==> config.mk <==
export PLATFORM = asap7
export DESIGN_NAME = seq_nr_divider_flat
export DESIGN_NICKNAME = d
export VERILOG_FILES = /design/src/rtl/seq_nr_divider_if.sv /design/src/rtl/seq_nr_divider.sv /design/src/flat_wrapper.sv
export SDC_FILE = /design/constraint.sdc
export NUM_CORES = 1
export LEC_CHECK = 0
export ABC_AREA = 1
export BUFFER_PORTS_ARGS = -buffer_cell BUFx4_ASAP7_75t_R
export CELL_PAD_IN_SITES_DETAIL_PLACEMENT = 1
export CELL_PAD_IN_SITES_GLOBAL_PLACEMENT = 1
export CORE_MARGIN = 1
export CORE_UTILIZATION = 40
export CORNER = BC
export CTS_BUF_LIST = BUFx4_ASAP7_75t_R
export CTS_CLUSTER_SIZE = 10
export DETAILED_ROUTE_END_ITERATION = 10
export PLACE_DENSITY = 0.73
export SETUP_SLACK_MARGIN = 2.0
export SYNTH_ARGS = -nofsm -noshare
export SYNTH_HDL_FRONTEND = slang
export SYNTH_SLANG_ARGS = --single-unit
==> constraint.sdc <==
# times in ps, capacitances in fF
create_clock -name clock -period 610 [get_ports clock]
set_clock_uncertainty 5 [all_clocks]
set_input_delay 122 -clock clock [delete_from_list [all_inputs] [get_ports clock]]
set_output_delay 122 -clock clock [all_outputs]
set_load 3 [all_outputs]
==> src/rtl/seq_nr_divider_if.sv <==
// ---------------------------------------------------------------------------
// seq_nr_divider_if
//   Request/result bundle for the sequential non-restoring divider.
//   master : the control unit side (drives the request, reads the results)
//   slave  : the divider side
//
//   start        request a divide (sampled only while busy=0)
//   is_signed    1 = two's-complement operands, 0 = unsigned
//   dividend     numerator, WIDTH bits
//   divisor      denominator, WIDTH bits
//   busy         high from the accepting edge until done
//   done         one-cycle pulse, quotient/remainder valid
//   quotient     result quotient (truncated toward zero)
//   remainder    result remainder (sign follows dividend in signed mode)
//   div_by_zero  set with done when divisor was 0; held until next accept
// ---------------------------------------------------------------------------
interface seq_nr_divider_if #(
    parameter int WIDTH = 32
);
    logic             start;
    logic             is_signed;
    logic [WIDTH-1:0] dividend;
    logic [WIDTH-1:0] divisor;
    logic             busy;
    logic             done;
    logic [WIDTH-1:0] quotient;
    logic [WIDTH-1:0] remainder;
    logic             div_by_zero;

    modport master (
        output start, is_signed, dividend, divisor,
        input  busy, done, quotient, remainder, div_by_zero
    );

    modport slave (
        input  start, is_signed, dividend, divisor,
        output busy, done, quotient, remainder, div_by_zero
    );
endinterface

==> src/rtl/seq_nr_divider.sv <==
// ---------------------------------------------------------------------------
// seq_nr_divider
//   Multi-cycle non-restoring integer divider, one quotient bit per clock,
//   signed or unsigned per operation, with divide-by-zero reporting.
//
//   clock  rising-edge clock
//   clear  asynchronous active-high reset; discards any in-flight divide
//   bus    seq_nr_divider_if.slave (start/is_signed/dividend/divisor in,
//          busy/done/quotient/remainder/div_by_zero out)
//
//   Latency from the accepting edge E0: done is visible after edge
//   E0+WIDTH+1 for a normal divide, after E0+1 for a zero divisor.
// ---------------------------------------------------------------------------
module seq_nr_divider #(
    parameter int WIDTH = 32
) (
    input  logic            clock,
    input  logic            clear,
    seq_nr_divider_if.slave bus
);
    localparam int CW = $clog2(WIDTH);

    typedef enum logic [1:0] {IDLE, RUN, FIX, DONE} state_t;

    state_t           state_reg,  state_next;
    logic [CW-1:0]    count_reg,  count_next;
    // Dividend magnitude shifts out of the top while quotient bits shift in
    // at the bottom; after WIDTH steps this register holds the raw quotient.
    logic [WIDTH-1:0] aq_reg,     aq_next;
    logic [WIDTH-1:0] b_reg,      b_next;
    logic [WIDTH:0]   rem_reg,    rem_next;   // two's-complement partial remainder
    logic             sign_q_reg, sign_q_next;
    logic             sign_r_reg, sign_r_next;
    logic             zero_reg,   zero_next;
    logic             busy_reg,   busy_next;
    logic             done_reg,   done_next;
    logic             dbz_reg,    dbz_next;
    logic [WIDTH-1:0] quot_reg,   quot_next;
    logic [WIDTH-1:0] rmd_reg,    rmd_next;

    logic             neg_a, neg_b;
    logic [WIDTH-1:0] mag_a, mag_b;
    logic [WIDTH:0]   rem_shift, rem_step, rem_fix;

    // In signed mode the most negative value negates to itself, which read
    // as unsigned is exactly 2^(WIDTH-1) -- the magnitude we want.
    assign neg_a = bus.is_signed & bus.dividend[WIDTH-1];
    assign neg_b = bus.is_signed & bus.divisor[WIDTH-1];
    assign mag_a = neg_a ? -bus.dividend : bus.dividend;
    assign mag_b = neg_b ? -bus.divisor  : bus.divisor;

    // The remainder stays within [-B, B), so WIDTH+1 bits hold the final value
    // of every step even though the doubled intermediate can wrap.
    assign rem_shift = {rem_reg[WIDTH-1:0], aq_reg[WIDTH-1]};
    assign rem_step  = rem_reg[WIDTH] ? (rem_shift + {1'b0, b_reg})
                                      : (rem_shift - {1'b0, b_reg});
    assign rem_fix   = rem_reg[WIDTH] ? (rem_reg + {1'b0, b_reg}) : rem_reg;

    always_comb begin
        state_next  = state_reg;
        count_next  = count_reg;
        aq_next     = aq_reg;
        b_next      = b_reg;
        rem_next    = rem_reg;
        sign_q_next = sign_q_reg;
        sign_r_next = sign_r_reg;
        zero_next   = zero_reg;
        busy_next   = busy_reg;
        done_next   = done_reg;
        dbz_next    = dbz_reg;
        quot_next   = quot_reg;
        rmd_next    = rmd_reg;

        unique case (state_reg)
            IDLE: begin
                if (bus.start) begin
                    busy_next   = 1'b1;
                    done_next   = 1'b0;
                    dbz_next    = 1'b0;
                    sign_q_next = neg_a ^ neg_b;
                    sign_r_next = neg_a;
                    aq_next     = mag_a;
                    b_next      = mag_b;
                    rem_next    = '0;
                    count_next  = CW'(WIDTH - 1);
                    // A zero divisor skips the iteration and takes the single
                    // FIX slot, so its result appears one edge after accept.
                    if (bus.divisor == '0) begin
                        zero_next  = 1'b1;
                        state_next = FIX;
                    end else begin
                        zero_next  = 1'b0;
                        state_next = RUN;
                    end
                end
            end

            RUN: begin
                rem_next = rem_step;
                aq_next  = {aq_reg[WIDTH-2:0], ~rem_step[WIDTH]};
                if (count_reg == '0) begin
                    state_next = FIX;
                end else begin
                    count_next = count_reg - CW'(1);
                end
            end

            FIX: begin
                rem_next = rem_fix;
                if (zero_reg) begin
                    quot_next = '0;
                    rmd_next  = '0;
                    dbz_next  = 1'b1;
                end else begin
                    quot_next = sign_q_reg ? -aq_reg : aq_reg;
                    rmd_next  = sign_r_reg ? -rem_fix[WIDTH-1:0] : rem_fix[WIDTH-1:0];
                end
                done_next  = 1'b1;
                busy_next  = 1'b0;
                state_next = DONE;
            end

            DONE: begin
                // start is deliberately not sampled here: busy is already low
                // but the unit only accepts from IDLE.
                done_next  = 1'b0;
                state_next = IDLE;
            end

            default: state_next = IDLE;
        endcase
    end

    always_ff @(posedge clock or posedge clear) begin
        if (clear) begin
            state_reg  <= IDLE;
            count_reg  <= '0;
            aq_reg     <= '0;
            b_reg      <= '0;
            rem_reg    <= '0;
            sign_q_reg <= 1'b0;
            sign_r_reg <= 1'b0;
            zero_reg   <= 1'b0;
            busy_reg   <= 1'b0;
            done_reg   <= 1'b0;
            dbz_reg    <= 1'b0;
            quot_reg   <= '0;
            rmd_reg    <= '0;
        end else begin
            state_reg  <= state_next;
            count_reg  <= count_next;
            aq_reg     <= aq_next;
            b_reg      <= b_next;
            rem_reg    <= rem_next;
            sign_q_reg <= sign_q_next;
            sign_r_reg <= sign_r_next;
            zero_reg   <= zero_next;
            busy_reg   <= busy_next;
            done_reg   <= done_next;
            dbz_reg    <= dbz_next;
            quot_reg   <= quot_next;
            rmd_reg    <= rmd_next;
        end
    end

    assign bus.busy        = busy_reg;
    assign bus.done        = done_reg;
    assign bus.quotient    = quot_reg;
    assign bus.remainder   = rmd_reg;
    assign bus.div_by_zero = dbz_reg;
endmodule

==> src/flat_wrapper.sv <==
// flat-port wrapper written by rule: the top's interface ports become plain ports
module seq_nr_divider_flat 
#(
    parameter int WIDTH = 32
)
  (clock, clear, bus_start, bus_is_signed, bus_dividend, bus_divisor, bus_busy, bus_done, bus_quotient, bus_remainder, bus_div_by_zero);
  seq_nr_divider_if #(.WIDTH(WIDTH)) bus_i ();
  input  logic clock;
  input  logic clear;
  input wire logic [$bits(bus_i.start)-1:0] bus_start;
  input wire logic [$bits(bus_i.is_signed)-1:0] bus_is_signed;
  input wire logic [$bits(bus_i.dividend)-1:0] bus_dividend;
  input wire logic [$bits(bus_i.divisor)-1:0] bus_divisor;
  output wire logic [$bits(bus_i.busy)-1:0] bus_busy;
  output wire logic [$bits(bus_i.done)-1:0] bus_done;
  output wire logic [$bits(bus_i.quotient)-1:0] bus_quotient;
  output wire logic [$bits(bus_i.remainder)-1:0] bus_remainder;
  output wire logic [$bits(bus_i.div_by_zero)-1:0] bus_div_by_zero;
  assign bus_i.start = bus_start;
  assign bus_i.is_signed = bus_is_signed;
  assign bus_i.dividend = bus_dividend;
  assign bus_i.divisor = bus_divisor;
  assign bus_busy = bus_i.busy;
  assign bus_done = bus_i.done;
  assign bus_quotient = bus_i.quotient;
  assign bus_remainder = bus_i.remainder;
  assign bus_div_by_zero = bus_i.div_by_zero;
  seq_nr_divider #(.WIDTH(WIDTH)) u_core (.clock(clock), .clear(clear), .bus(bus_i));
endmodule
==> impl_metrics.ini, run 1 <==
[status]
outcome = completed

[sta]
hold_violations = 0
max-slew-margin-rel_pct = 23.7
rsz0062_at_grt = no
final-max-slew-violation-count = 0
fin_tns_setup_ps = 0
tightest_slew_ps = 244
fin_crit_sh_pct = 73.5
clock.fmax_mhz = 2230
final.min_clock_period_ps = 449
finalSetupViolations = 0

[setup_path]
endpoint_kind = flip-flop
crit_start = u_core.b_reg[0]
cp_slowest_stage_delay_ps = 73
path_cells = NOR2x2 > FAx1 > NOR2x1 > AO21x1 > NOR2x1 > AND2x2 > NAND2x1 > NOR2x1 > NAND2x1 > NOR3x1 > NAND3x1 > NOR2x1 > NAND2x1 > NOR2x1 > NOR2x1 > XOR2x2 > OAI21x1
regToRegSetupSlack_ps = 161
cpMostUsedCell = NOR2x1
crit_type = reg -> reg
cp_max_fo = 8
rr_worst_depth = 17
startpoint_type = flip-flop
cpMaxStageDelayCell = DFFASRHQNx1
required_ps = 654
cp-endpoint = u_core.bus.remainder[17]
r2r_end = u_core.bus.remainder[17]
cp.arrival_ps = 492
r2r-start = u_core.b_reg[0]

[logic_synthesis]
ys_seq_elements = 174
synthCells = 2501
netlist_area_um2 = 291
synth_cell_types = 41
avgSynthCellArea_um2 = 0.117
ys_seq_area_share_pct = 22.6
synth_warnings = 1

[detailed_routing]
drc = 0
routedLengthm2_mm = 3.23
first_pass_iters = 4
dr.first_iter.drc_count = 362
topRoutingLayerUsed = M6
ant_nets = 0
routed_via_density = 7.52
routed-via-count = 22400
wl_m4_um = 653
routed-wl-m3_mm = 3.85
wire_per_inst_um = 2.66
drt-total-wl_mm = 7.91

[floorplanning]
die_w_um = 29.0
core.rowCount = 99
dieHeight_um = 29.0
start_util_pct = 40.5
core_area_um2 = 720
dieArea_um2 = 841
io_pins = 135

[placement]
gp_congestion = 0.623
post-dp-hpwl_mm = 6.46
portBuffers = 134
dpl_cell_area_um2 = 311

[cells_and_area]
stdcell_area_um2 = 317
fin_util_pct = 43.9
layout.nets = 2783
largest_reg_flops = 33
drive_gt1_share_pct = 21.7
n_antenna_cell = 0
area_growth_pct = 8.58

[clock_tree]
cts_tree = done
postCtsSetupRepairBufs = 0
cts_hold_buf = 0
ctsResizeCount = 0
clk_pin_slew_ps = 26
cts_buffers = 17
clock_path_buffers = 2
worstSkewPairLatency_ps = 67
cts_max_level = 4
cts-root-buf = BUFx4
clock_sinks = 174

[worst_hold_path]
min_path_cells = 1
hold_path.class = reg -> reg

[global_routing]
grt_pass1_vias = 20900
grt_first_pass_wirelength_mm = 11.8
grt_use_total_pct = 11.3
grt_max_degree = 77
grt.overflow.total = 0

[flow_run]
maxCapViolations = 0
-- cell usage after synthesis, drive strengths merged --
library cell	count	area share, %
AOI22	4	0.20
AND2	88	2.7
OA22	1	0.050
AO221	4	0.20
OA21	44	1.5
AO21	204	6.1
XOR2	180	9.9
DFFASRHQN	174	23
OAI22	16	0.80
INV	381	5.7
OR3	1	0.030
AND3	42	1.3
OR5	7	0.28
OA211	1	0.040
NAND2	293	9.1
AO22	53	2.4
OR4	13	0.46
OR2	8	0.24
FA	3	0.21
AO32	1	0.040
NOR2	334	10
TIEHI	1	0.015
MAJ	9	0.41
XNOR2	43	2.4
BUF	132	3.6
AND5	1	0.040
NOR3	26	1.4
AOI21	179	7.2
AO211	1	0.080
AND4	14	0.49
NAND3	35	2.0
OAI21	208	8.3
-- cell type report --
class / instances / area, um^2
Sequential cell: 174 / 66.0
Multi-Input combinational cell: 1813 / 198
Clock inverter: 14 / 3.53
Timing Repair Buffer: 151 / 15.3
Fill cell: 4886 / 404
Tap cell: 248 / 7.23
Clock buffer: 18 / 1.84
Inverter: 381 / 16.8
Tie cell: 174 / 7.61
-- kinds of logic (layout without fill, tap and decap cells) --
family	after synthesis	count (layout)	share of synthesized area, %
buf+inv	513	564	9.34
flops	174	174	22.6
other cells	1	174	0.0150
compound gates	716	716	26.9
xor+xnor	223	223	12.3
simple gates	862	862	28.2
fa+ha+maj	12	12	0.615
-- metal layers --
| layer | vias up | global-route usage [%] |
|---|---|---|
| M1 | 8233 | - |
| M2 | 13000 | 27.5 |
| M3 | 1037 | 23.0 |
| M4 | 143 | 2.65 |
| M5 | 2 | 1.95 |
| M6 | 0 | 0 |
| M7 | - | 0 |
-- through the flow --
| stage | cells | hold WS [ps] | setup slack (ps) |
|---|---|---|---|
| 5_1_grt | 2973 | 35.1 | 143 |
| 4_1_cts | 2973 | 34.2 | 164 |
| 3_5_place_dp | 2941 | 34.0 | 172 |
| 3_3_place_gp | 2941 | 32.8 | 181 |
| 2_1_floorplan | 2674 | 31.4 | 155 |
| 6_report | 2973 | 34.3 | 161 |
-- critical path: cells and delay by family (launching register included) --
kind | cells | cell delay [ps]
xor+xnor | 1 | 25
compound gates | 2 | 31
fa+ha+maj | 1 | 57
flops | 1 | 73
simple gates | 13 | 235
-- placed cells by master (no fill, tap or decap), drive strengths merged --
master and instances:
AO21 204, OR3 1, FA 3, INV 386, NAND3 35, AND2 88
OA21 44, AOI21 179, MAJ 9, OR2 8, TIEHI 174, AO211 1
OAI22 16, AO32 1, OAI21 208, AOI22 4, NOR2 334, XOR2 180
OA211 1, XNOR2 43, OR4 13, OR5 7, AO22 53, CKINVDC 9
BUF 169, NOR3 26, DFFASRHQN 174, NAND2 293, AND4 14, AND5 1
AO221 4, OA22 1, AND3 42
-- worst min path at each step --
stage | startpoint | endpoint | slack (ps)
after floorplan | u_core.bus.div_by_zero | u_core.bus.div_by_zero | 31
after global placement | u_core.aq_reg[27] | u_core.aq_reg[27] | 33
after detailed placement | u_core.bus.div_by_zero | u_core.bus.div_by_zero | 34
after CTS | u_core.bus.div_by_zero | u_core.bus.div_by_zero | 34
after global routing | u_core.bus.div_by_zero | u_core.bus.div_by_zero | 35
final | u_core.bus.div_by_zero | u_core.bus.div_by_zero | 34
Power of run 1 is not shown: default switching activity piles up to over one toggle a cycle in this logic, so the estimate is an artifact.
==> run 2: changes to the inputs <==
Settings changed: PLACE_DENSITY 0.73 to 0.75.
Clock period 610 ps to 370 ps, I/O delays scaled along.
==> run 2 against run 1 <==
The flow now finishes with violations (setup timing). Final area up 9.1%. Register-to-register slack worse by 170 ps. Cell count up 9.3%. Highest routed layer is now M5. Sequential cell count unchanged. Global-route usage up 0.73 points. Sequential share of layout area down 1.7 points. Non-clock buffer count up 279. First-iteration DRC count down 1.9%. Utilization up 4.0 points. Via count up 6.1%. Fmax up 19%. Critical path depth unchanged.
==> impl_metrics.ini, run 2 (same netlist as run 1, synthesis figures left out) <==
[sta]
final-max-slew-violation-count = 0
hold_violations = 0
final.min_clock_period_ps = 378
hold_slack_ps = 16.2
fin_ws_ps = -8.04
tightest_slew_ps = 153
finalSetupViolations = 2
rsz0062_at_grt = yes
fin_crit_sh_pct = 102
clock.fmax_mhz = 2650
max-slew-margin-rel_pct = 52.2

[clock_tree]
worstSkewPairLatency_ps = 65
cts_tree = done
clock_path_buffers = 2
cts_max_level = 4
clk_pin_slew_ps = 25
cts_hold_buf = 0
cts-root-buf = BUFx4
clock_sinks = 174
cts_buffers = 17

[detailed_routing]
first_pass_iters = 4
drt-total-wl_mm = 8.52
drc = 0
wire_per_inst_um = 2.62
routed_via_density = 7.31
routed-via-count = 23700
dr.first_iter.drc_count = 355
ant_nets = 0

[global_routing]
grt_first_pass_wirelength_mm = 12.6
grt.overflow.total = 0
grt_pass1_vias = 22100
grt_max_degree = 56
grt_use_total_pct = 12.1

[cells_and_area]
drive_gt1_share_pct = 31.1
mostFrequentLayoutCells = INVx1 (363), NOR2x1 (305), BUFx3 (259)
area_growth_pct = 18.5
final_common_cell = INVx1
n_antenna_cell = 0
stdcell_area_um2 = 345
layout.nets = 3062
largest_reg_flops = 33

[floorplanning]
io_pins = 135
dieArea_um2 = 841
dieHeight_um = 29.0
die_w_um = 29.0
core.rowCount = 99
start_util_pct = 40.5
core_area_um2 = 720

[setup_path]
startpoint_type = flip-flop
cp.buffers_inverters = 1
crit_type = reg -> reg
cp_slowest_stage_delay_ps = 54
cp.arrival_ps = 423
cp_max_fo = 4
path_cells = XOR2x2 > NAND2x1 > NOR2x1 > AND2x2 > AND2x2 > NAND2x1 > NAND2x1 > AO221x1 > OA21x2 > FAx1 > OA21x2 > INVx1 > NOR3x1 > AOI21x1 > NOR3x1 > AND2x2 > OAI21x1
cpMaxStageDelayCell = DFFASRHQNx1
critical-path-top-delay-family = simple AND/OR/NAND/NOR gates
endpoint_kind = flip-flop
required_ps = 415

[placement]
dpl_cell_area_um2 = 327
detailedPlace.worstSlack_ps = -10.6
post-dp-hpwl_mm = 6.99
portBuffers = 134
gp_congestion = 0.632

[flow_run]
maxCapViolations = 0

[status]
outcome = finished, violations left
failed_checks = setup timing

[worst_hold_path]
hold_path.class = in -> async
run 2: routing by layer:
metal	global-route usage, %	wire length (um)
M7	0	0
M6	0	0
M5	2.23	211
M4	2.52	734
M3	25.5	4350
M2	28.2	3220
run 2: stage by stage:
step,instances,util [%],setup TNS [ps]
floorplan,2674,-,-2.84
global placement,3108,45.4,0
detailed placement,3108,45.4,-17.3
CTS,3164,46.4,-2.69
global route,3250,48.0,-127
finish,3250,48.0,-10.5
run 2: layout make-up:
cell class	count	area (um^2)
fill	5125	375
multi-input combinational	1813	202
sequential	174	66.0
timing repair buffer	430	41.7
inverter	381	16.9
tie	174	7.61
tap	248	7.23
clock inverter	13	2.29
clock buffer	17	1.74
run 2: timing repair:
action / CTS / global route
setup buffers: 26 / 86
endpoints found under the setup margin: 20 / 34
resized for setup: 8 / 67
pin swaps: 33 / 161
endpoints found under the hold margin: 0 / 0
run 2: final timing paths:
kind,startpoint,to,slack (ps),cells after the start
max in group asynchronous,clear,u_core.aq_reg[10],231,3
worst min register to register,u_core.aq_reg[27],u_core.aq_reg[27],34,1
worst max-delay path,u_core.b_reg[14],u_core.bus.remainder[31],-8,17
worst max register to register,u_core.b_reg[14],u_core.bus.remainder[31],-8,17
worst min-delay path,clear,u_core.bus.quotient[26],16,2
min in group clock,bus_divisor[0],u_core.b_reg[0],27,2
Power of run 2 is left out for the same reason.
==> run 3: changes to the inputs <==
Settings changed: PLACE_DENSITY 0.75 to 0.73.
Clock period 370 ps to 455 ps, I/O delays scaled along.
==> run 3 against run 2 <==
The flow now finishes without violations. Fmax is 13% lower. Final area is 7.3% lower. Setup slack better by 27 ps. Utilization is 3.5 points lower. Via count is 4.9% lower. Global-route usage is 0.25 points lower. Non-clock buffer count is 239 lower. Critical endpoint is now u_core.bus.remainder[17]. Largest cell class unchanged. Highest routed layer unchanged.
==> impl_metrics.ini, run 3 (same netlist as run 1, synthesis figures left out) <==
[cells_and_area]
multi_input_area_um2 = 198
layout.nets = 2823
ff_latch_area_um2 = 66.0
largest_reg_flops = 33
drive_gt1_share_pct = 22.9
fillCellCount = 4936
mostFrequentLayoutCells = INVx1 (373), NOR2x1 (323), NAND2x1 (279)
area_growth_pct = 9.91
final_common_cell = INVx1
n_antenna_cell = 0

[clock_tree]
clock_sinks = 174
clk_pin_slew_ps = 28
cts_hold_buf = 0
clock_path_buffers = 2
cts-root-buf = BUFx4
cts_tree = done
cts_max_level = 4
ctsResizeCount = 0
worstSkewPairLatency_ps = 67
cts_buffers = 17
postCtsSetupRepairBufs = 0

[floorplanning]
io_pins = 135
core.rowCount = 99
dieArea_um2 = 841
core_area_um2 = 720
start_util_pct = 40.5
die_w_um = 29.0
dieHeight_um = 29.0

[detailed_routing]
routed-via-count = 22600
routed_via_density = 7.50
drt-total-wl_mm = 8.26
wl_m4_um = 674
topRoutingLayerUsed = M5
first_pass_iters = 4
drc = 0
ant_nets = 0
dr.first_iter.drc_count = 354
wire_per_inst_um = 2.74
routedLengthm2_mm = 3.30
routed-wl-m3_mm = 4.12

[sta]
max-slew-margin-rel_pct = 29.0
finalSetupViolations = 0
fin_crit_sh_pct = 95.8
tightest_slew_ps = 227
clock.fmax_mhz = 2290
fin_tns_setup_ps = 0
rsz0062_at_grt = no
final.min_clock_period_ps = 436
final-max-slew-violation-count = 0
hold_violations = 0

[placement]
post-dp-hpwl_mm = 6.77
portBuffers = 134
gp_congestion = 0.617

[global_routing]
grt_max_degree = 55
grt_pass1_vias = 20900
grt_first_pass_wirelength_mm = 12.2
grt_use_total_pct = 11.8
grt.overflow.total = 0

[setup_path]
cp.arrival_ps = 481
crit_type = reg -> reg
required_ps = 501
cp_max_fo = 5
endpoint_kind = flip-flop
startpoint_type = flip-flop

[status]
outcome = completed

[flow_run]
maxCapViolations = 0

[worst_hold_path]
hold_path.class = reg -> reg
==> run 3: per-stage QoR <==
| step | cell area (um^2) | worst slack [ps] | std cells | utilization (%) | hold WS, ps |
|---|---|---|---|---|---|
| after floorplan | 299 | 31.4 | 2674 | - | 31.4 |
| after global placement | 315 | 33.0 | 2979 | 43.7 | 32.8 |
| after detailed placement | 315 | 24.0 | 2979 | 43.7 | 33.5 |
| after CTS | 320 | 20.2 | 3011 | 44.5 | 33.7 |
| after global routing | 320 | 5.85 | 3013 | 44.5 | 33.7 |
| final | 320 | 19.2 | 3013 | 44.5 | 33.9 |
==> run 3: critical path: stages (launching register included) <==
cell and delay [ps]:
DFFASRHQNx1 63, INVx1 26, FAx1 61, NOR2x1 10, AO21x1 22, NOR2x1 19
AND2x2 19, NAND2x1 14, NOR2x1 18, NAND2x1 20, NOR3x1 20, NAND3x1 27
NOR2x1 19, NAND2x1 17, NOR2x1 15, NOR2x1 10, XOR2x2 21, OAI21x1 9
==> run 3: per-layer routing <==
metal | GRT usage, % | vias to the layer above
M1 | - | 8312
M3 | 24.5 | 1139
M6 | 0 | 0
M2 | 28.5 | 13000
M7 | 0 | -
M4 | 2.51 | 137
M5 | 1.80 | 0
==> run 3: path summary, 6_finish.rpt <==
kind / slack [ps] / to / depth (start not counted) / startpoint
setup reg to reg: 19 / u_core.bus.remainder[17] / 17 / u_core.rem_reg[1]
min in group asynchronous: 44 / u_core.bus.quotient[22] / 2 / clear
setup / recovery: 19 / u_core.bus.remainder[17] / 17 / u_core.rem_reg[1]
hold / removal: 34 / u_core.bus.div_by_zero / 1 / u_core.bus.div_by_zero
max in group asynchronous: 319 / u_core.rem_reg[15] / 3 / clear
hold reg to reg: 34 / u_core.bus.div_by_zero / 1 / u_core.bus.div_by_zero
==> run 3: cell type report <==
type,count,area share [%]
multi-input combinational,1813,61.9
tie,174,2.38
clock buffer,17,0.542
clock inverter,15,1.21
timing repair buffer,191,5.90
sequential,174,20.6
tap,248,2.26
inverter,381,5.24
Power of run 3 is left out for the same reason.
